This run uses the IHP SG13G2 PDK with a modified .lib file. The gates' delay, capacitance and power values were changed, so the results differ from those of the original IHP SG13G2. The other PDK files (.lef, .gds, wire RC) are unchanged.

### src/rtl/text_console.sv
// text_console: CPU character stream -> 80x30 text-RAM cell writes (wrap, CR, LF, BS, line/screen clear).
// Latency: printable char pushed at edge E is popped at E+1 and written at E+2; one char per 2 cycles sustained.
// Backpressure: 4-entry FIFO; a DATA push while full is dropped and sets the sticky overflow flag.
// Optional feature macro: TEXT_CONSOLE_CLEAR_ON_RESET_EN (clear_pending resets to 1, screen cleared after reset).
module text_console #(
  parameter int          COLS       = 80,
  parameter int          ROWS       = 30,
  parameter logic [11:0] IO_BASE    = 12'h081,
  parameter logic [7:0]  BLANK      = 8'h20,
  parameter int          FIFO_DEPTH = 4
) (
  input  logic        clk,
  input  logic        rst,
  input  logic [7:0]  din,
  input  logic [11:0] address,
  input  logic        io_w_en,
  input  logic        io_r_en,
  output logic [7:0]  dout,
  output logic        v_w_en,
  output logic [11:0] v_address,
  output logic [7:0]  v_din,
  output logic        busy
);

  localparam int CW    = $clog2(COLS);
  localparam int RW    = $clog2(ROWS);
  localparam int AW    = $clog2(FIFO_DEPTH);
  localparam int CELLS = COLS * ROWS;

  localparam logic [11:0] ADDR_DATA   = IO_BASE;
  localparam logic [11:0] ADDR_STATUS = IO_BASE + 12'd1;
  localparam logic [11:0] ADDR_COL    = IO_BASE + 12'd2;
  localparam logic [11:0] ADDR_ROW    = IO_BASE + 12'd3;

`ifdef TEXT_CONSOLE_CLEAR_ON_RESET_EN
  localparam logic CLR_RST = 1'b1;
`else
  localparam logic CLR_RST = 1'b0;
`endif

  typedef enum logic [1:0] {IDLE, PUT, LINE_CLR, SCR_CLR} state_t;

  state_t        state;
  logic [7:0]    char_q;
  logic [CW-1:0] col;
  logic [RW-1:0] row;
  logic [11:0]   counter;
  logic          overflow;
  logic          clear_pending;

  logic [7:0]    fifo_mem [FIFO_DEPTH];
  logic [AW-1:0] wr_ptr;
  logic [AW-1:0] rd_ptr;
  logic [AW:0]   count;

  logic          full;
  logic          empty;
  logic          sel_data;
  logic          sel_status;
  logic          sel_col;
  logic          sel_row;
  logic          push;
  logic          pop;
  logic [11:0]   row_base;
  logic [11:0]   cell_addr;
  logic [RW-1:0] next_row;
  logic          printable;

  assign full       = (count == (AW+1)'(FIFO_DEPTH));
  assign empty      = (count == '0);
  assign sel_data   = io_w_en && (address == ADDR_DATA);
  assign sel_status = io_w_en && (address == ADDR_STATUS);
  assign sel_col    = io_w_en && (address == ADDR_COL);
  assign sel_row    = io_w_en && (address == ADDR_ROW);
  // A full FIFO refuses the push even when a pop happens on the same edge.
  assign push       = sel_data && !full;
  // A pending screen clear always wins over queued characters.
  assign pop        = (state == IDLE) && !clear_pending && !empty;
  assign busy       = (state != IDLE) || !empty || clear_pending;

  assign row_base   = 12'(row) * 12'(COLS);
  assign cell_addr  = row_base + 12'(col);
  // No scrolling: the cursor row wraps back to the top line.
  assign next_row   = (row == RW'(ROWS - 1)) ? '0 : row + RW'(1);
  assign printable  = (char_q >= 8'h20) && (char_q <= 8'h7E);

  // Character storage; contents need no reset since count gates every read.
  always_ff @(posedge clk) begin
    if (push) fifo_mem[wr_ptr] <= din;
  end

  // FIFO pointers and occupancy; push and pop on one edge both take effect.
  always_ff @(posedge clk or posedge rst) begin
    if (rst) begin
      wr_ptr <= '0;
      rd_ptr <= '0;
      count  <= '0;
    end else begin
      if (push) wr_ptr <= wr_ptr + AW'(1);
      if (pop)  rd_ptr <= rd_ptr + AW'(1);
      case ({push, pop})
        2'b10:   count <= count + (AW+1)'(1);
        2'b01:   count <= count - (AW+1)'(1);
        default: count <= count;
      endcase
    end
  end

  // Cursor FSM with registered text-RAM write port, plus register-side updates of the cursor and flags.
  always_ff @(posedge clk or posedge rst) begin
    if (rst) begin
      state         <= IDLE;
      char_q        <= '0;
      col           <= '0;
      row           <= '0;
      counter       <= '0;
      overflow      <= 1'b0;
      clear_pending <= CLR_RST;
      v_w_en        <= 1'b0;
      v_address     <= '0;
      v_din         <= '0;
    end else begin
      v_w_en <= 1'b0;
      case (state)
        IDLE: begin
          if (clear_pending) begin
            counter <= '0;
            state   <= SCR_CLR;
          end else if (!empty) begin
            char_q <= fifo_mem[rd_ptr];
            state  <= PUT;
          end
        end
        PUT: begin
          state <= IDLE;
          if (printable) begin
            v_w_en    <= 1'b1;
            v_address <= cell_addr;
            v_din     <= char_q;
            if (col < CW'(COLS - 1)) begin
              col <= col + CW'(1);
            end else begin
              col     <= '0;
              row     <= next_row;
              counter <= '0;
              state   <= LINE_CLR;
            end
          end else if (char_q == 8'h0A) begin
            col     <= '0;
            row     <= next_row;
            counter <= '0;
            state   <= LINE_CLR;
          end else if (char_q == 8'h0D) begin
            col <= '0;
          end else if (char_q == 8'h08) begin
            // Backspace at column 0 is a no-op.
            if (col != '0) begin
              col       <= col - CW'(1);
              v_w_en    <= 1'b1;
              v_address <= cell_addr - 12'd1;
              v_din     <= BLANK;
            end
          end
        end
        LINE_CLR: begin
          v_w_en    <= 1'b1;
          v_address <= row_base + counter;
          v_din     <= BLANK;
          if (counter == 12'(COLS - 1)) state <= IDLE;
          else counter <= counter + 12'd1;
        end
        SCR_CLR: begin
          v_w_en    <= 1'b1;
          v_address <= counter;
          v_din     <= BLANK;
          if (counter == 12'(CELLS - 1)) begin
            row           <= '0;
            col           <= '0;
            clear_pending <= 1'b0;
            state         <= IDLE;
          end else begin
            counter <= counter + 12'd1;
          end
        end
        default: state <= IDLE;
      endcase

      // Register writes come last so a fresh clear request is never lost to a finishing clear.
      if (sel_data && full) overflow <= 1'b1;
      if (sel_status) begin
        if (din[0]) clear_pending <= 1'b1;
        if (din[2]) overflow      <= 1'b0;
      end
      // Cursor moves from the CPU only while fully idle, so they never race the FSM.
      if (sel_col && !busy && (din < 8'(COLS))) col <= din[CW-1:0];
      if (sel_row && !busy && (din < 8'(ROWS))) row <= din[RW-1:0];
    end
  end

  // Registered read port; unmapped addresses keep the previous value.
  always_ff @(posedge clk or posedge rst) begin
    if (rst) begin
      dout <= '0;
    end else if (io_r_en) begin
      case (address)
        ADDR_STATUS: dout <= {5'b0, overflow, full, busy};
        ADDR_COL:    dout <= 8'(col);
        ADDR_ROW:    dout <= 8'(row);
        default:     dout <= dout;
      endcase
    end
  end

endmodule

### config.mk
export PLATFORM = ihp-sg13g2
export DESIGN_NAME = text_console
export DESIGN_NICKNAME = d
export VERILOG_FILES = /design/src/rtl/text_console.sv
export SDC_FILE = /design/constraint.sdc
export NUM_CORES = 1
export LEC_CHECK = 0
export ABC_AREA = 1
export ABC_CLOCK_PERIOD_IN_PS = 4100
export BUFFER_PORTS_ARGS = -buffer_cell sg13g2_buf_2
export CAP_MARGIN = 10
export CORE_ASPECT_RATIO = 1.25
export CORE_MARGIN = 35
export CORE_UTILIZATION = 50
export CTS_BUF_LIST = sg13g2_buf_8
export DETAILED_ROUTE_END_ITERATION = 10
export LIB_FILES = /design/modified/sg13g2_stdcell_typ_1p20V_25C.lib
export PLACE_DENSITY = 0.77
export REMOVE_ABC_BUFFERS = 1
export SYNTH_ARGS = -nofsm -noshare
export SYNTH_HDL_FRONTEND = slang
export SYNTH_SLANG_ARGS = --single-unit
export TNS_END_PERCENT = 100
### constraint.sdc
create_clock -name clk -period 4.1 [get_ports clk]
set_input_delay 0.82 -clock clk [delete_from_list [all_inputs] [get_ports clk]]
set_output_delay 0.82 -clock clk [all_outputs]
set_load 0.05 [all_outputs]
### ihp-sg13g2_excerpts/config.mk
# Some lines of ihp-sg13g2/config.mk
# A value set with ?= is a default, which the design's own settings replace.
export DONT_USE_CELLS += \
sg13g2_lgcp_1 \
sg13g2_sighold \
sg13g2_slgcp_1 \
sg13g2_dfrbp_2
export CORE_MARGIN ?= 17.5
export PLACE_DENSITY ?= 0.65
export MIN_ROUTING_LAYER    ?= Metal2
export MAX_ROUTING_LAYER    ?= Metal5
### ihp-sg13g2_excerpts/tech.lef
# Some lines of ihp-sg13g2/lef/sg13g2_tech.lef
LAYER Metal1
  TYPE ROUTING ;
  DIRECTION HORIZONTAL ;
  PITCH 0.42 ;
  WIDTH 0.16 ;
END Metal1
LAYER Metal2
  TYPE ROUTING ;
  DIRECTION VERTICAL ;
  PITCH 0.48 ;
  WIDTH 0.20 ;
END Metal2
LAYER Metal3
  TYPE ROUTING ;
  DIRECTION HORIZONTAL ;
  PITCH 0.42 ;
  WIDTH 0.20 ;
END Metal3
LAYER Metal4
  TYPE ROUTING ;
  DIRECTION VERTICAL ;
  PITCH 0.48 ;
  WIDTH 0.20 ;
END Metal4
LAYER Metal5
  TYPE ROUTING ;
  DIRECTION HORIZONTAL ;
  PITCH 0.42 ;
  WIDTH 0.20 ;
END Metal5
# Some lines of ihp-sg13g2/lef/sg13g2_stdcell.lef
SITE CoreSite
  CLASS CORE ;
  SIZE 0.48 BY 3.78 ;
END CoreSite
### ihp-sg13g2_excerpts/setRC.tcl
# Some lines of ihp-sg13g2/setRC.tcl
# kohm/um and pF/um, for estimates until the routed wires are extracted.
set_layer_rc -layer Metal2 -resistance 2.53519E-03 -capacitance 1.69121E-04
set_layer_rc -layer Metal3 -resistance 1.54329E-03 -capacitance 1.82832E-04
set_layer_rc -layer Metal4 -resistance 6.31424E-04 -capacitance 1.66454E-04
set_layer_rc -layer Metal5 -resistance 6.84051E-04 -capacitance 8.57431E-05
set_wire_rc -signal -resistance 2.07259E-03 -capacitance 1.73072E-04
set_wire_rc -clock -resistance 2.48603E-03 -capacitance 1.44812E-04
### ihp-sg13g2_excerpts/modified/cells.lib
/* Modified .lib (not the original IHP SG13G2 values) */
/* Excerpt of the modified library that the flow read. It holds, for a selection of cell families,
   the type with the most instances after synthesis of run 1. Some cells of the worst setup path
   after layout of run 1 are included. Some of that path's arcs have their delay table, with only
   the index points near the path's slews and loads. Of an arc's conditions, only those that set its
   delay on the path are kept. The other tables are samples, cut to their first index points.
   Everything else is left out. */
/* /design/modified/sg13g2_stdcell_typ_1p20V_25C.lib (modified) */
library (sg13g2_stdcell_typ_1p20V_25C) {
  delay_model : table_lookup;
  capacitive_load_unit (1,pf);
  leakage_power_unit : "1pW";
  time_unit : "1ns";
  voltage_unit : "1V";
  input_threshold_pct_fall : 50;
  input_threshold_pct_rise : 50;
  nom_voltage : 1.2;
  output_threshold_pct_fall : 50;
  output_threshold_pct_rise : 50;
  slew_lower_threshold_pct_fall : 20;
  slew_lower_threshold_pct_rise : 20;
  slew_upper_threshold_pct_fall : 80;
  slew_upper_threshold_pct_rise : 80;
  power_lut_template (POWER_7x7ds1) {
    variable_1 : input_transition_time;
    variable_2 : total_output_net_capacitance;
  }
  lu_table_template (TIMING_DELAY_7x7ds1) {
    variable_1 : input_net_transition;
    variable_2 : total_output_net_capacitance;
  }
  power_lut_template (passive_POWER_7x1ds1) {
    variable_1 : input_transition_time;
  }
  cell (sg13g2_a21oi_1) {
    area : 9.072;
    cell_leakage_power : 58.3833;
    pin (Y) {
      direction : "output";
      function : "!((A1*A2)+B1)";
      max_capacitance : 0.3;
      timing () {
        related_pin : "A1";
        timing_sense : negative_unate;
        timing_type : combinational;
        cell_rise (TIMING_DELAY_7x7ds1) {
          index_1 ("0.0186, 0.0966, 0.174");
          index_2 ("0.001, 0.0234, 0.039");
          values ( \
            "0.0426883, 0.16262, 0.24455", \
            "0.0661095, 0.192157, 0.274473", \
            "0.0789303, 0.216991, 0.300355" \
          );
        }
      }
      internal_power () {
        related_pin : "B1";
        rise_power (POWER_7x7ds1) {
          index_1 ("0.0186, 0.0966");
          index_2 ("0.001, 0.0234, 0.039");
          values ( \
            "0.00268983, 0.00322651, 0.003177", \
            "0.00261853, 0.00292801, 0.00298562" \
          );
        }
      }
    }
    pin (A1) {
      direction : "input";
      capacitance : 0.00349615;
      rise_capacitance : 0.00346367;
      fall_capacitance : 0.00352863;
    }
    pin (A2) {
      direction : "input";
      capacitance : 0.00353741;
      rise_capacitance : 0.00359115;
      fall_capacitance : 0.00348367;
    }
    pin (B1) {
      direction : "input";
      capacitance : 0.00333882;
      rise_capacitance : 0.00342061;
      fall_capacitance : 0.00325704;
    }
  }
  cell (sg13g2_and3_1) {
    area : 12.7008;
    cell_leakage_power : 85.064;
    pin (X) {
      direction : "output";
      function : "(A*B*C)";
      max_capacitance : 0.3;
      timing () {
        related_pin : "A";
        timing_sense : positive_unate;
        timing_type : combinational;
        cell_rise (TIMING_DELAY_7x7ds1) {
          index_1 ("0.0186, 0.0966");
          index_2 ("0.001, 0.0234, 0.039");
          values ( \
            "0.124063, 0.228401, 0.28907", \
            "0.167946, 0.272989, 0.334055" \
          );
        }
      }
    }
    pin (A) {
      direction : "input";
      capacitance : 0.00276393;
      rise_capacitance : 0.00275617;
      fall_capacitance : 0.00277168;
    }
    pin (B) {
      direction : "input";
      capacitance : 0.00274071;
      rise_capacitance : 0.00278662;
      fall_capacitance : 0.0026948;
    }
    pin (C) {
      direction : "input";
      capacitance : 0.0027495;
      rise_capacitance : 0.0028085;
      fall_capacitance : 0.0026905;
    }
  }
  cell (sg13g2_buf_1) {
    area : 7.2576;
    pin (X) {
      direction : "output";
      function : "A";
      max_capacitance : 0.3;
      timing () {
        related_pin : "A";
        timing_sense : positive_unate;
        timing_type : combinational;
        cell_rise (TIMING_DELAY_7x7ds1) {
          index_1 ("0.0966, 0.174, 0.3294, 0.6408");
          index_2 ("0.001, 0.0234, 0.039");
          values ( \
            "0.117824, 0.211904, 0.273882", \
            "0.147379, 0.242506, 0.304367", \
            "0.188729, 0.28784, 0.349584", \
            "0.24432, 0.353591, 0.414806" \
          );
        }
      }
    }
    pin (A) {
      direction : "input";
      capacitance : 0.00316875;
      rise_capacitance : 0.00320982;
      fall_capacitance : 0.00312767;
    }
  }
  cell (sg13g2_buf_8) {
    area : 23.5872;
    cell_leakage_power : 464.102;
    pin (X) {
      direction : "output";
      function : "A";
      max_capacitance : 2.4;
    }
    pin (A) {
      direction : "input";
      capacitance : 0.0119921;
      rise_capacitance : 0.0121924;
      fall_capacitance : 0.0117918;
    }
  }
  cell (sg13g2_dfrbpq_1) {
    area : 48.9888;
    cell_leakage_power : 239.943;
    pin (Q) {
      direction : "output";
      function : "IQ";
      max_capacitance : 0.3;
      timing () {
        related_pin : "CLK";
        timing_sense : non_unate;
        timing_type : rising_edge;
        cell_rise (TIMING_DELAY_7x7ds1) {
          index_1 ("0.0186, 0.0966, 0.174");
          index_2 ("0.001, 0.0234");
          values ( \
            "0.128176, 0.181676", \
            "0.158984, 0.212956", \
            "0.180033, 0.233905" \
          );
        }
      }
    }
    pin (CLK) {
      direction : "input";
      capacitance : 0.00279738;
      rise_capacitance : 0.00299904;
      fall_capacitance : 0.0025621;
      internal_power () {
        rise_power (passive_POWER_7x1ds1) {
          index_1 ("0.0186, 0.0966");
          values ( \
            "0.0115991, 0.0111935" \
          );
        }
      }
    }
    pin (D) {
      direction : "input";
      capacitance : 0.00143382;
      rise_capacitance : 0.00142363;
      fall_capacitance : 0.00144402;
    }
    pin (RESET_B) {
      direction : "input";
      capacitance : 0.00513753;
      rise_capacitance : 0.00514756;
      fall_capacitance : 0.00512916;
    }
    ff (IQ,IQN) {
      clear : "RESET_B'";
      clocked_on : "CLK";
      next_state : "D";
    }
  }
  cell (sg13g2_inv_1) {
    area : 5.4432;
    cell_leakage_power : 40.322;
    pin (Y) {
      direction : "output";
      function : "!(A)";
      max_capacitance : 0.3;
      timing () {
        related_pin : "A";
        timing_sense : negative_unate;
        timing_type : combinational;
        cell_fall (TIMING_DELAY_7x7ds1) {
          index_1 ("0.0186, 0.0966, 0.174");
          index_2 ("0.001, 0.0234");
          values ( \
            "0.020878, 0.0757556", \
            "0.0416684, 0.123743", \
            "0.0529271, 0.15949" \
          );
        }
      }
    }
    pin (A) {
      direction : "input";
      capacitance : 0.00401443;
      rise_capacitance : 0.00408688;
      fall_capacitance : 0.00394199;
    }
  }
  cell (sg13g2_mux2_1) {
    area : 18.144;
    cell_leakage_power : 209.388;
    pin (X) {
      direction : "output";
      function : "(!S*A0)+(S*A1)";
      max_capacitance : 0.3;
      timing () {
        related_pin : "A0";
        timing_sense : positive_unate;
        timing_type : combinational;
        cell_rise (TIMING_DELAY_7x7ds1) {
          index_1 ("0.0186, 0.0966");
          index_2 ("0.001, 0.0234, 0.039");
          values ( \
            "0.0590995, 0.111927, 0.145133", \
            "0.0856657, 0.138743, 0.172021" \
          );
        }
      }
    }
    pin (A0) {
      direction : "input";
      capacitance : 0.00286397;
      rise_capacitance : 0.0029077;
      fall_capacitance : 0.00282022;
    }
    pin (A1) {
      direction : "input";
      capacitance : 0.00297115;
      rise_capacitance : 0.00301471;
      fall_capacitance : 0.00292759;
    }
    pin (S) {
      direction : "input";
      capacitance : 0.00520182;
      rise_capacitance : 0.00524949;
      fall_capacitance : 0.00515415;
    }
  }
  cell (sg13g2_nand2_1) {
    area : 7.2576;
    cell_leakage_power : 51.1847;
    pin (Y) {
      direction : "output";
      function : "!(A*B)";
      max_capacitance : 0.3;
      timing () {
        related_pin : "A";
        timing_sense : negative_unate;
        timing_type : combinational;
        cell_fall (TIMING_DELAY_7x7ds1) {
          index_1 ("0.174, 0.3294");
          index_2 ("0.001, 0.0234");
          values ( \
            "0.0907663, 0.277653", \
            "0.115001, 0.354874" \
          );
        }
      }
    }
    pin (A) {
      direction : "input";
      capacitance : 0.00343426;
      rise_capacitance : 0.00348389;
      fall_capacitance : 0.00338462;
    }
    pin (B) {
      direction : "input";
      capacitance : 0.00354396;
      rise_capacitance : 0.00368428;
      fall_capacitance : 0.00340364;
    }
  }
  cell (sg13g2_nor2_1) {
    area : 7.2576;
    cell_leakage_power : 78.7773;
    pin (Y) {
      direction : "output";
      function : "!(A+B)";
      max_capacitance : 0.3;
      internal_power () {
        related_pin : "B";
        rise_power (POWER_7x7ds1) {
          index_1 ("0.0186, 0.0966");
          index_2 ("0.001, 0.0234");
          values ( \
            "0.0015888, 0.00188597", \
            "0.00152947, 0.00170581" \
          );
        }
      }
    }
    pin (A) {
      direction : "input";
      capacitance : 0.00285824;
      rise_capacitance : 0.00283145;
      fall_capacitance : 0.00288503;
    }
    pin (B) {
      direction : "input";
      capacitance : 0.00274392;
      rise_capacitance : 0.0028132;
      fall_capacitance : 0.00267462;
    }
  }
  cell (sg13g2_nor3_2) {
    area : 16.3296;
    pin (Y) {
      direction : "output";
      function : "!(A+B+C)";
      max_capacitance : 0.6;
      timing () {
        related_pin : "C";
        timing_sense : negative_unate;
        timing_type : combinational;
        cell_rise (TIMING_DELAY_7x7ds1) {
          index_1 ("0.0186, 0.0966");
          index_2 ("0.001, 0.0468");
          values ( \
            "0.0462979, 0.253526", \
            "0.0695274, 0.282839" \
          );
        }
      }
    }
    pin (A) {
      direction : "input";
      capacitance : 0.00541411;
      rise_capacitance : 0.00535228;
      fall_capacitance : 0.00547594;
    }
    pin (B) {
      direction : "input";
      capacitance : 0.00540669;
      rise_capacitance : 0.00540514;
      fall_capacitance : 0.00540823;
    }
    pin (C) {
      direction : "input";
      capacitance : 0.00523754;
      rise_capacitance : 0.00539856;
      fall_capacitance : 0.00507651;
    }
  }
  cell (sg13g2_o21ai_1) {
    area : 9.072;
    cell_leakage_power : 62.0536;
    pin (Y) {
      direction : "output";
      function : "!((A1+A2)*B1)";
      max_capacitance : 0.3;
      timing () {
        related_pin : "B1";
        timing_sense : negative_unate;
        timing_type : combinational;
        when : "(!A1 * A2)";
        cell_rise (TIMING_DELAY_7x7ds1) {
          index_1 ("0.0186, 0.0966, 0.174");
          index_2 ("0.001, 0.0234");
          values ( \
            "0.0246386, 0.0976312", \
            "0.0469925, 0.138421", \
            "0.0587616, 0.172443" \
          );
        }
      }
    }
    pin (A1) {
      direction : "input";
      capacitance : 0.00337155;
      rise_capacitance : 0.00346418;
      fall_capacitance : 0.00327892;
    }
    pin (A2) {
      direction : "input";
      capacitance : 0.0033406;
      rise_capacitance : 0.00352754;
      fall_capacitance : 0.00315366;
    }
    pin (B1) {
      direction : "input";
      capacitance : 0.00320963;
      rise_capacitance : 0.00329962;
      fall_capacitance : 0.00311964;
    }
  }
  cell (sg13g2_or4_1) {
    area : 14.5152;
    cell_leakage_power : 124.109;
    pin (X) {
      direction : "output";
      function : "(A+B+C+D)";
      max_capacitance : 0.3;
      timing () {
        related_pin : "A";
        timing_sense : positive_unate;
        timing_type : combinational;
        cell_rise (TIMING_DELAY_7x7ds1) {
          index_1 ("0.0186, 0.0966, 0.174");
          index_2 ("0.001, 0.0234");
          values ( \
            "0.059444, 0.120728", \
            "0.0973544, 0.158504", \
            "0.123551, 0.185787" \
          );
        }
      }
    }
    pin (A) {
      direction : "input";
      capacitance : 0.00326069;
      rise_capacitance : 0.00327729;
      fall_capacitance : 0.0032441;
    }
    pin (B) {
      direction : "input";
      capacitance : 0.00314641;
      rise_capacitance : 0.00319064;
      fall_capacitance : 0.0031022;
    }
    pin (C) {
      direction : "input";
      capacitance : 0.00310513;
      rise_capacitance : 0.00316937;
      fall_capacitance : 0.00304091;
    }
    pin (D) {
      direction : "input";
      capacitance : 0.00300169;
      rise_capacitance : 0.00313308;
      fall_capacitance : 0.00287029;
    }
  }
  cell (sg13g2_tiehi) {
    area : 7.2576;
    cell_leakage_power : 49.3562;
    pin (L_HI) {
      direction : "output";
      function : "1";
    }
  }
  cell (sg13g2_xnor2_1) {
    area : 14.5152;
    cell_leakage_power : 169.447;
    pin (Y) {
      direction : "output";
      function : "!(A^B)";
      max_capacitance : 0.3;
      timing () {
        related_pin : "A";
        timing_sense : non_unate;
        timing_type : combinational;
        cell_rise (TIMING_DELAY_7x7ds1) {
          index_1 ("0.0186, 0.0966, 0.174");
          index_2 ("0.001, 0.0234, 0.039");
          values ( \
            "0.041341, 0.141675, 0.210024", \
            "0.0622727, 0.166123, 0.234748", \
            "0.0752759, 0.187239, 0.256457" \
          );
        }
      }
    }
    pin (A) {
      direction : "input";
      capacitance : 0.00624019;
      rise_capacitance : 0.00627703;
      fall_capacitance : 0.00620335;
    }
    pin (B) {
      direction : "input";
      capacitance : 0.00564802;
      rise_capacitance : 0.00567167;
      fall_capacitance : 0.00562438;
    }
  }
}
Results with the modified .lib:
# Word-level counts from Yosys, hierarchy flattened
# Memory sizes are Yosys's and may differ from the RTL's. A register that Yosys moved wholly into a read port is not among the register bits.
# Index checks and enable logic that the tools add are counted.
# W data, S select, Z words.
word_totals:
  register_bits: 64
  inputBits: 24
  out_inout_bits: 30
  ram_bits: 32
  mem_count: 1
classes:
  add_sub_neg: 11
  n_reduce_logical: 38
  mul: 1
  magnitude_cmp: 5
  eq_ne: 34
  bitwise_logic: 2
  n_mux: 60
mem_list:
  columns: ["memory", "words", "word_bits", "rd", "rd_clocked_by_memory_dff", "write_ports", "line", "text"]
  rows:
  - ["fifo_mem", 4, 8, 1, 1, 1, "51", "logic [7:0] fifo_mem [FIFO_DEPTH];"]
ops:
  columns: ["cell", "n"]
  rows:
  - ["$mux W12", 11]
  - ["$mux W7", 8]
  - ["$eq A12 B8 Y1 const B", 4]
  - ["$pmux W12 S4", 1]
  - ["$mux W8", 5]
  - ["$pmux W12 S3", 1]
  - ["$mux W5", 6]
  - ["$ne A3 B3 Y1 const B", 9]
  - ["$eq A8 B4 Y1 const B", 3]
  - ["$pmux W8 S3", 1]
  - ["$pmux W8 S2", 1]
  - ["$reduce_and A5 Y1", 3]
  - ["$mux W1", 14]
  - ["$mux W2", 7]
  - ["$pmux W7 S2", 1]
  - ["$logic_and A1 B1 Y1", 13]
  - ["$add A12 B1 Y12 const B", 1]
  - ["$add A12 B12 Y12", 1]
  - ["$add A12 B7 Y12", 1]
  - ["$eq A12 B12 Y1 const B", 1]
  - ["$eq A12 B7 Y1 const B", 1]
  - ["$ne A6 B6 Y1 const B", 2]
  - ["$reduce_bool A3 Y1", 4]
  - ["$sub A12 B1 Y12 const B", 1]
  - ["33 further kinds", 51]

# Logic depth before layout (Yosys ltp)
# Gate-level depths: netlist of run 1.
depth:
  word_depth: 9
  mapped_depth: 17

# Worst setup path after synthesis of run 1
# No wires, ideal clock.
synth_path:
  kind: "input-to-reg"
  startpoint: "input address[6]"
  endpoint: "register col[0]"
  required_ps: 4002
  n_path_buf: 2
  t_arrival_ps: 2079
  setup_ps: 98
  path_slack_ps: 1923
  stages: 12
  cell_sequence: "nor2_2 > nand3b_1 > nor2_2 > and3_1 > inv_1 > nor3_2 > buf_8 > nor2_2 > nor3_2 > buf_8 > nor2_2 > a21oi_2"
synth_via:
  elab_chain_cells: 6
synth_lines:
  columns: ["item", "line", "text"]
  rows:
  - ["start: declaration", "15", "input logic [11:0] address,"]
  - ["$eq A12 B8 Y1 (*)", "73", "assign sel_col = io_w_en && (address == ADDR_COL);"]
  - ["$logic_and A1 B1 Y1 (*)", "73", null]
  - ["$logic_and A1 B1 Y1 (*) (2 in series)", "195", "if (sel_col && !busy && (din < 8'(COLS))) col <= din[CW-1:0];"]
  - ["$ne A6 B6 Y1 (no source line), or another cell as far along", null, null]
  - ["$reduce_and A4 Y1 (no source line)", null, null]
  - ["end signal: assignment", "141", "col <= col + CW'(1);"]
  - ["end signal: assignment", "158", "col <= col - CW'(1);"]
  - ["end signal: assignment", "195", null]
  - ["end: declaration", "45", "logic [CW-1:0] col;"]
# Mark *: on every way between the ends. The rest lies on a longest branch, timed or not.
# A chain may end at the register's enable or synchronous reset.

# Final worst setup path of run 1
layout_path:
  startpoint: "input address[6]"
  endpoint: "memory fifo_mem[1][3]"
layout_via:
  elab_chain_cells: 5
layout_lines:
  columns: ["item", "line", "text"]
  rows:
  - ["$eq A12 B8 Y1", "71", "assign sel_data = io_w_en && (address == ADDR_DATA);"]
  - ["$logic_and A1 B1 Y1", "71", null]
  - ["$logic_and A1 B1 Y1", "76", "assign push = sel_data && !full;"]
  - ["$mux W1", "89", "if (push) fifo_mem[wr_ptr] <= din;"]
  - ["$mux W1 (not written as such)", "89", null]
  - ["end: declaration", "51", null]
# Every way passes these cells.

# Cells and area after synthesis of run 1, for the excerpt's cell types
synth_cells_by_type:
  columns: ["cell_type", "n", "total_area_um2"]
  rows:
  - ["inv_1", 153, 832.8]
  - ["nor2_1", 117, 849.1]
  - ["dfrbpq_1", 102, 4996.9]
  - ["a21oi_1", 92, 834.6]
  - ["o21ai_1", 57, 517.1]
  - ["nand2_1", 56, 406.4]
  - ["xnor2_1", 31, 450.0]
  - ["nor3_2", 14, 228.6]
  - ["buf_8", 11, 259.5]
  - ["buf_1", 9, 65.3]
  - ["mux2_1", 7, 127.0]
  - ["or4_1", 1, 14.5]
  - ["and3_1", 1, 12.7]
  - ["tiehi", 1, 7.3]
  - ["types not in the excerpt (21)", 173, 1927.7]
  - ["all cells", 825, 11529.5]

# Slew, load and delay along the final worst setup path of run 1
# With extracted wires. A load is pins plus wire; the timer also models wire resistance, so a delay can differ from the table's value at that load.
layout_path_start:
  kind: "input-to-reg"
  input_arrival_ns: 0.8200
layout_arcs:
  columns: ["cell_type", "pins", "edges", "input_wire_delay_ns", "input_slew_ns", "fanout", "output_load_pF", "arc_delay_ns"]
  rows:
  - ["buf_2", "A to X", "fall to fall", 0.0002, 0.0003, 1, 0.0067, 0.0855]
  - ["nor2_2", "A to Y", "fall to rise", 0.0000, 0.0325, 1, 0.0050, 0.0556]
  - ["nand3b_1", "B to Y", "rise to fall", 0.0000, 0.0397, 1, 0.0062, 0.1312]
  - ["nor2_2", "A to Y", "fall to rise", 0.0000, 0.1062, 3, 0.0148, 0.1107]
  - ["nand3_1", "A to Y", "rise to fall", 0.0002, 0.0826, 2, 0.0098, 0.1684]
  - ["nor2_2", "B to Y", "fall to rise", 0.0001, 0.1491, 6, 0.0413, 0.2086]
  - ["inv_4", "A to Y", "rise to fall", 0.0006, 0.1927, 4, 0.0253, 0.0752]
  - ["nor3_2", "C to Y", "fall to rise", 0.0003, 0.0541, 6, 0.0250, 0.1666]
  - ["buf_1", "A to X", "rise to rise", 0.0001, 0.1865, 5, 0.0217, 0.2388]
  - ["buf_1", "A to X", "rise to rise", 0.0002, 0.1380, 8, 0.0329, 0.2659]
  - ["nand2_1", "A to Y", "rise to fall", 0.0003, 0.1990, 1, 0.0041, 0.1215]
  - ["o21ai_1", "B1 to Y", "fall to rise", 0.0000, 0.0890, 1, 0.0043, 0.0581]
  - ["inv_1", "A to Y", "rise to fall", 0.0000, 0.0919, 1, 0.0025, 0.0458]
layout_path_end:
  t_arrival_ns: 2.5540
  required_ns: 4.4008
  path_slack_ns: 1.8468

Results with the modified .lib:
==> run metrics, run 1 <==
run status finished with violations; failing checks fanout limit; port bufs just over 50; Setup Total Neg Slack 0 ps; P&R area growth vs syn 8.64%; CTS resizes 0; CTS buffer count 17; Final ANT Viol Nets 0; sequential share of power 0.433; routed len/inst roughly 22 um; DRT Wirelength 21300 um; Req. time, crit path 4400 ps; Finish-stage setup viols 0; Synth cell types 35; H-tree depth 4; area share of the leading cell type in the synthesized netlist 0.433; Syn Std Cell Area 11500 um2; DR iter-0 viols approximately 240; critical path's slowest cell buf_1; max-fanout violation count 1; die height 240 um; GR Overflow Total 0; fmax 0.444 GHz; Switch Pwr 1640 uW; I/O pin total 54; Slew HR 0.786; Combinational Power Share 0.423; total number of vias 5413; first-pass GRT wire length 33600 um; Syn. warnings 1; delay of the slowest cell on the worst path 270 ps; nets 962; initial antenna violation count 0; router iterations before antenna repair 4; RSZ-0062 raised after global routing no; Slew @ Worst Pin 536 ps; vias per std cell 5.72; share of layout cells above drive strength 1 0.148; Rows 44; sequential cell area fraction in the yosys report 0.433; commonest cells in the netlist inv_1, nor2_1, dfrbpq_1; die area between 40000 and 50000 um2; Worst Path Class, Setup in2reg; switching portion of total power 0.367; dominant cells by area after synthesis dfrbpq_1, nor2_1, a21oi_1; Post-CTS Setup Bufs 0; TritonCTS Sinks 102; Worst setup EP type register; HPWL Detailed ~17000 um; Pleak 0.538 uW; fin crit share 0.550; cts hold-fix bufs 0; ys flop type dfrbpq_1; Worst Skew 9.09 ps; insertion delay to the later sink of the worst-skew pair 400 ps; PwrDens between 300 and 400 nW/um2; # diodes 0; worst vdd ir 5.11 mV; TritonCTS clock tree done; crit path DAT 2550 ps; Clock transition at path regs 50 ps; Most Frequent Cell on Critical Path nor2_2; count leader, synth inv_1; fin util 0.556; final hold vios 0; core box area 22500 um2; Synth area leader dfrbpq_1; Pint 2840 uW; clock power share 0.144; RD Place Congestion ~0.47; total global-route track usage 0.0581; FF+latch count, synth between 100 and 150; Syn Area/Cell between 10 and 15 um2; vias in the first global route 5391; crit-path max FO 8; Initial Utilization 0.512; crit start category input port; type of the worst min-delay path reg2reg; crit path cell chain buf_2 -> nor2_2 -> nand3b_1 -> nor2_2 -> nand3_1 -> nor2_2 -> inv_4 -> nor3_2 -> buf_1 -> buf_1 -> nand2_1 -> o21ai_1 -> inv_1; cell count after synthesis just over 800; die boundary width 206 um; largest net degree at the start of global routing 17; Tmin final 2250 ps; tap cells 0; max-cap check violation count 0; Bufs on Longest Clock Path 2; Slew Limit Fails 0; DRC 0; clock root buffer buf_8
per-layer routing:
| metal | vias to the layer above | routed length [um] | track usage |
|---|---|---|---|
| Metal1 | 2910 | - | - |
| Metal2 | 2397 | 12400 | 0.158 |
| Metal3 | 103 | 8070 | 0.0817 |
| Metal4 | 3 | 748 | 0 |
| Metal5 | - | 9 | 0 |
registers in the layout, indices dropped and copies added, names as in the netlist:
name           flops
row                5
state              2
v_address         12
counter           12
wr_ptr             2
v_din              7
count              3
rd_ptr             2
clear_pending      1
col                7
v_w_en             1
dout               7
overflow           1
char_q             8
fifo_mem          32
placed cells by master, fill, tap and decap left out, types with 13 or more instances in the layout:
cell type  instances
buf_1             40
buf_8             17
a21oi_1           92
nor3_1            19
nand2_1           56
nor3_2            14
inv_1            163
nor2_1           117
buf_2             52
xnor2_1           31
tiehi             32
a22oi_1           26
dfrbpq_1         102
xor2_1            13
nor2_2            21
nor2b_1           15
nand2_2           13
o21ai_1           57
logic make-up after synthesis:
kind of cell | Yosys count | synth area share
AOI/OAI and AO/OA | 193 | 0.164
xor gates and xnor gates | 44 | 0.0554
buffers and inverters | 192 | 0.118
DFF | 102 | 0.433
muxes | 7 | 0.0110
other | 2 | 0.00126
and+or+nand+nor | 285 | 0.217
worst max-delay path, delay by kind of cell:
kind / cells / cell delay [ps]
and+or+nand+nor: 7 / 970
buffers and inverters: 5 / 730
AOI/OAI and AO/OA: 1 / 60
final timing paths:
check	from	end	slack [ps]	depth (start not counted)
max in group asynchronous	rst	count[2]	2250	5
setup / recovery	address[6]	fifo_mem[1][3]	1850	13
hold / removal	count[0]	count[0]	250	1
min in group asynchronous	rst	v_w_en	800	2
hold reg to reg	count[0]	count[0]	250	1
setup reg to reg	state[1]	counter[8]	1920	12
power by group through the flow:
stage | registers [uW] | clock network (uW) | logic, uW
2_1_floorplan | 2080 | 0 | 1300
3_3_place_gp | 1960 | 0 | 1870
3_5_place_dp | 1960 | 0 | 1890
4_1_cts | 1940 | 656 | 1910
5_1_grt | 1960 | 694 | 2120
6_report | 1940 | 645 | 1900
layout make-up:
cell class              count  area [um2]
inverters                 162         909
clock buffers              17         401
flip-flops and latches    102        5000
tie cells                  34         247
clock inverters            10        54.4
fillers                  1314        9990
repair buffers             92         762
multi-input cells         529        5160
per-stage QoR:
stage	hold slack [ps]	instances	instance area [um2]	setup WS (ps)	total power, uW
after floorplan	225	827	11300	1820	3370
after global placement	238	919	12100	1480	3830
after detailed placement	241	919	12100	1450	3860
after CTS	254	946	12500	1870	4500
after global routing	268	946	12500	1690	4780
final	252	946	12500	1850	4480
No activity file was read; power rests on OpenSTA's default activity.
==> run 2: changes to the inputs <==
ABC_CLOCK_PERIOD_IN_PS = 2300   (was 4100)
clock period = 2.3 ns   (was 4.1 ns; I/O delays follow)
Results with the modified .lib:
==> run 2 against run 1 <==
Compared with the run above: the flow still finishes with violations (fanout limit); routed wire length about the same; final area up 0.70%; cell count up 0.63%; sequential power up 78%; critical endpoint is now counter[3]; highest routed layer unchanged.
==> run metrics, run 2 (same netlist as run 1, synthesis figures left out) <==
run status finished with violations; failing checks fanout limit; Slew @ Worst Pin 380 ps (-157 ps); crit path cell chain nor3_1 -> nand3_1 -> nor4_2 -> nor2_2 -> nor3_1 -> nor2b_2 -> buf_1 -> nor3_2 -> nand2_2 -> xnor2_1 -> nand2_1 -> inv_1; Slew HR 0.849 (+0.0625); first-pass GRT wire length 33100 um (-1.6%); core box area 22500 um2 (unchanged); leading cell types in the layout, fill and taps excluded inv_1, nor2_1, dfrbpq_1; DRT Wirelength 21200 um (about the same); number of flip-flops in the largest register 32 (unchanged); die boundary width 206 um (unchanged); Fill cells 1315 (+0.076%); DRC 0 (unchanged); vias per std cell 5.69 (-0.63%); crit path DAT 2200 ps (-350 ps); Clock transition at path regs 50 ps (about the same); Most flops, register fifo_mem; clock root buffer buf_8; sequential share of power 0.428 (-0.005); DR iter-0 viols 242 (+2.1%); hold slack 248 ps (-4.10 ps); placed cell count 925 (+0.65%); # diodes 0 (unchanged); cts hold-fix bufs 0 (unchanged); insertion delay to the later sink of the worst-skew pair 400 ps (about the same); die area 49400 um2 (unchanged); Setup Total Neg Slack 0 ps (unchanged); Slew Limit Fails 0 (unchanged); total global-route track usage 0.0574 (-0.000779); max-cap check violation count 0 (unchanged); GR Overflow Total 0 (unchanged); Metal3 routed WL 8150 um (+1.0%); Tmin final 1900 ps; routed len/inst 22.3 um (-0.67%); port bufs 51 (unchanged); biggest regs fifo_mem (32), counter (12), v_address (12); largest net degree at the start of global routing 17 (unchanged); Pint 5100 uW (+80%); Finish-stage setup viols 0 (unchanged); Switch Pwr 2970 uW (+81%); initial antenna violation count 0 (unchanged); Worst setup EP type register; CTS buffer count 17 (unchanged); vias in the first global route 5238 (-2.8%); RD Place Congestion 0.470 (-0.34%); max-fanout violation count 1 (unchanged); final hold vios 0 (unchanged); die height 240 um (unchanged); fin crit share 0.824; fmax 0.527 GHz; router iterations before antenna repair 5 (+1); TritonCTS clock tree done; delay of the slowest cell on the worst path 250 ps (-20 ps); critical path's slowest cell nor4_2; total number of vias 5413 (unchanged); PwrDens 640 nW/um2 (+79%); Req. time, crit path 2600 ps (-1800 ps); share of layout cells above drive strength 1 0.152 (+0.00432); Post-CTS Setup Bufs 0 (unchanged); tap cells 0 (unchanged); Rows 44 (unchanged); commonest non-fill, non-tap cell in the layout inv_1; crit-path max FO 7 (-1); H-tree depth 4 (unchanged); switching portion of total power 0.368 (+0.00120); HPWL Detailed 17400 um (+0.55%); Most Frequent Cell on Critical Path nor3_1; RSZ-0062 raised after global routing no; worst vdd ir 16.7 mV (+230%); P&R area growth vs syn 9.39%; TritonCTS Sinks 102 (unchanged); clock power share 0.142 (-0.002); CTS resizes 0 (unchanged); Metal2 WL 12100 um (-2.4%); type of the worst min-delay path reg2reg; Final ANT Viol Nets 0 (unchanged); Worst Skew 11.1 ps (+2.05 ps); I/O pin total 54 (unchanged); Initial Utilization 0.512 (unchanged); Worst Path Class, Setup reg2reg; Pleak 0.533 uW (-0.91%); Bufs on Longest Clock Path 2 (unchanged); Top Family by Delay on Critical Path simple AND/OR/NAND/NOR gates; Combinational Power Share 0.430 (+0.007); DR WL Metal4 948 um (+27%); CP Buf/Inv Count 2 (-3); nets 968 (+0.62%); crit start category register; non-filler cells, final 952 (+0.63%)
run 2: cell types whose count changed in the layout (fill, tap and decap cells not counted):
cell,change
buf_8,+2
buf_2,+2
buf_4,+1
buf_1,+1
run 2: worst paths after layout:
check | startpoint | to | slack (ps) | cells after the start
max reg2reg | counter[7] | counter[3] | 400 | 12
max | counter[7] | counter[3] | 400 | 12
min reg2reg | count[0] | count[0] | 250 | 1
min | count[0] | count[0] | 250 | 1
max in group asynchronous | rst | dout[5] | 1150 | 4
min in group asynchronous | rst | v_address[3] | 490 | 2
run 2: per-stage QoR:
| stage | instance area (um2) | utilization | worst slack [ps] | total power, uW |
|---|---|---|---|---|
| 2_1_floorplan | 11300 | - | 384 | 6020 |
| 3_3_place_gp | 12200 | 0.540 | 253 | 6910 |
| 3_5_place_dp | 12200 | 0.540 | 238 | 6960 |
| 4_1_cts | 12600 | 0.560 | 416 | 8120 |
| 5_1_grt | 12600 | 0.560 | 194 | 8570 |
| 6_report | 12600 | 0.560 | 404 | 8080 |
run 2: layer usage:
| layer | vias up | share of wire | global-route usage |
|---|---|---|---|
| Metal5 | - | 0.00085 | 0 |
| Metal4 | 3 | 0.045 | 0 |
| Metal3 | 141 | 0.38 | 0.0800 |
| Metal2 | 2354 | 0.57 | 0.157 |
| Metal1 | 2915 | - | - |
run 2: worst reg2reg max path, stage delays in order, from the launching register on:
cell	delay [ps]
dfrbpq_1	210
nor3_1	170
nand3_1	200
nor4_2	250
nor2_2	140
nor3_1	110
nor2b_2	220
buf_1	200
nor3_2	70
nand2_2	60
xnor2_1	70
nand2_1	80
inv_1	40
run 2: final cells by class:
class | count | area [um2] | area share
Clock buffer | 17 | 401 | 0.0318
Timing Repair Buffer | 98 | 849 | 0.0673
Clock inverter | 10 | 54.4 | 0.00432
Sequential cell | 102 | 5000 | 0.396
Tie cell | 34 | 247 | 0.0196
Inverter | 162 | 909 | 0.0721
Multi-Input combinational cell | 529 | 5160 | 0.409
run 2: power by group through the flow:
stage	clock, uW	sequential (uW)	combinational (uW)
6_report	1150	3450	3470
5_1_grt	1240	3500	3830
4_1_cts	1170	3460	3490
3_5_place_dp	0	3500	3460
3_3_place_gp	0	3490	3410
2_1_floorplan	0	3700	2310
==> run 3: changes to the inputs <==
ABC_CLOCK_PERIOD_IN_PS = 1810   (was 2300)
clock period = 1.81 ns   (was 2.3 ns; I/O delays follow)
Results with the modified .lib:
==> run 3 against run 2 <==
Compared with the run above: the run still ends with fanout limit unresolved; non-clock buffer count up 33; maximum frequency up 9.2%; utilization up 1.3 points; routed wire length up 2.9%; largest cell class unchanged; cell count up 3.5%.
==> run metrics, run 3 (same netlist as run 1, synthesis figures left out) <==
first-pass GRT wire length 34600 um (+4.6%); Worst Path Class, Setup reg2reg; Setup Total Neg Slack 0 ps (unchanged); Req. time, crit path 2120 ps (-480 ps); vias per std cell 5.64 (-0.73%); leading cell types in the layout, fill and taps excluded inv_1, nor2_1, dfrbpq_1; WP depth 11 (-1); Metal3 routed WL 8190 um (+0.52%); H-tree depth 4 (unchanged); initial antenna violation count 0 (unchanged); die area 49400 um2 (unchanged); CP Buf/Inv Count 2 (unchanged); insertion delay to the later sink of the worst-skew pair 400 ps (about the same); Pint 6560 uW (+29%); sequential share of power 0.419 (-0.009); P&R area growth vs syn 12.0%; tap cells 0 (unchanged); DR iter-0 viols 278 (+15%); critical path's slowest cell dfrbpq_1; commonest non-fill, non-tap cell in the layout inv_1; vias in the first global route 5479 (+4.6%); nets 1001 (+3.4%); fmax 0.576 GHz (+9.2%); delay of the slowest cell on the worst path 230 ps (-20 ps); Final ANT Viol Nets 0 (unchanged); Switch Pwr 3840 uW (+29%); Placement Setup Slack -42.7 ps (-280 ps); final hold vios 0 (unchanged); non-filler cells, final 985 (+3.5%); placed cell count 953 (+3.0%); worst reg2reg path startpoint col[0]; Bufs on Longest Clock Path 2 (unchanged); Combinational Power Share 0.440 (+0.010); top layer in use Metal5; total global-route track usage 0.0601 (+0.00279); routed len/inst 22.2 um (-0.54%); CTS buffer count 17 (unchanged); Finish-stage setup viols 0 (unchanged); Worst R2R Setup Slack 70 ps (-330 ps); I/O pin total 54 (unchanged); type of the worst min-delay path in2reg; core box area 22500 um2 (unchanged); switching portion of total power 0.369 (+0.00112); Metal2 WL 12800 um (+5.6%); number of flip-flops in the largest register 32 (unchanged); die boundary width 206 um (unchanged); cts hold-fix bufs 0 (unchanged); clock power share 0.141 (about the same); worst-case reg-to-reg path depth 11 (-1); largest net degree at the start of global routing 17 (unchanged); Tmin final 1740 ps (-160 ps); critical path endpoint v_address[11]; GR Overflow Total 0 (unchanged); die height 240 um (unchanged); setup ws final 74.0 ps (-330 ps); Slew @ Worst Pin 365 ps (-14.7 ps); Clock transition at path regs 50 ps (about the same); TritonCTS clock tree done; crit path DAT 2040 ps (-160 ps); TritonCTS Sinks 102 (unchanged); RD Place Congestion 0.472 (+0.47%); Worst Skew 14.3 ps (+3.18 ps); worst vdd ir 9.35 mV (-44%); Top Family by Delay on Critical Path simple AND/OR/NAND/NOR gates; Worst setup EP type register; DR WL Metal4 832 um (-12%); Initial Utilization 0.512 (unchanged); DRC 0 (unchanged); biggest regs fifo_mem (32), counter (12), v_address (12); Most Frequent Cell on Critical Path nor2_1; share of layout cells above drive strength 1 0.164 (+0.0122); Most flops, register fifo_mem; crit start category register; total number of vias 5560 (+2.7%); run status finished with violations; crit-path max FO 7 (unchanged); hold slack 215 ps (-33.3 ps); clock root buffer buf_8; # diodes 0 (unchanged); port bufs 51 (unchanged); router iterations before antenna repair 4 (-1); max-fanout violation count 1 (unchanged); DRT Wirelength 21900 um (+2.9%); Slew Limit Fails 0 (unchanged); Pleak 0.519 uW (-2.6%); RSZ-0062 raised after global routing yes; Rows 44 (unchanged); HPWL Detailed 17800 um (+2.4%); failing checks fanout limit; max-cap check violation count 0 (unchanged); fin crit share 0.959 (+0.135); Slew HR 0.854 (+0.00586); crit path cell chain nor3_2 -> nand2_2 -> nor2_1 -> nand3_1 -> a21o_1 -> nor2_1 -> nor2_2 -> inv_4 -> buf_2 -> nand2b_1 -> nor2b_1; reg-to-reg endpoint v_address[11]; PwrDens 806 nW/um2 (+26%); critical path launch point col[0]
## run 3: changes by cell type in the layout (fill, tap and decap cells not counted)
cell / delta
buf_1: +21
buf_2: +10
buf_4: +1
buf_8: +1
inv_1: -1
inv_2: +1
nand2_1: -2
nand2_2: +2
nor2_1: -1
nor2_2: +1
nor3_1: -1
nor3_2: +1
## run 3: layout make-up
type                            count  area (um2)
Fill cell                        1290        9600
Multi-Input combinational cell    529        5170
Sequential cell                   102        5000
Timing Repair Buffer              131        1130
Inverter                          162         911
Clock buffer                       17         401
Tie cell                           34         247
Clock inverter                     10        54.4
## run 3: how the worst min path moves through the flow
stage          startpoint              to  slack [ps]  cells after the start
2_1_floorplan    count[0]        count[0]         220                      1
3_3_place_gp     count[0]        count[0]         240                      1
3_5_place_dp     count[0]        count[0]         240                      1
4_1_cts            din[3]  fifo_mem[3][3]         180                      3
5_1_grt            din[3]  fifo_mem[3][3]         170                      3
6_report           din[2]        overflow         210                      2
## run 3: metrics by stage
| stage | util | power [uW] | instance area [um2] |
|---|---|---|---|
| finish | 0.574 | 10400 | 12900 |
| global route | 0.574 | 11000 | 12900 |
| CTS | 0.571 | 10400 | 12900 |
| detailed placement | 0.551 | 8920 | 12400 |
| global placement | 0.551 | 8860 | 12400 |
| floorplan | - | 7640 | 11300 |
## run 3: layer usage
metal   vias to the layer above  track usage
Metal1                     2990            -
Metal4                        3     0.000523
Metal2                     2429        0.166
Metal3                      138       0.0826
Metal5                        -            0
## run 3: power groups by stage
stage | combinational (uW) | sequential [uW] | clock (uW)
after global routing | 5030 | 4410 | 1590
after global placement | 4460 | 4390 | 0
final | 4580 | 4360 | 1470
after floorplan | 2940 | 4700 | 0
after CTS | 4530 | 4360 | 1500
after detailed placement | 4510 | 4410 | 0
## run 3: worst register-to-register path, stage by stage, from the launching register on
cell and delay [ps]:
dfrbpq_1 230, nor3_2 160, nand2_2 190, nor2_1 120, nand3_1 180, a21o_1 150
nor2_1 90, nor2_2 110, inv_4 70, buf_2 160, nand2b_1 100, nor2b_1 80
## run 3: what timing repair did
item / CTS / global route
setup buffers: 0 / 5
endpoints found under the setup margin: 0 / 27
resized for setup: 0 / 6
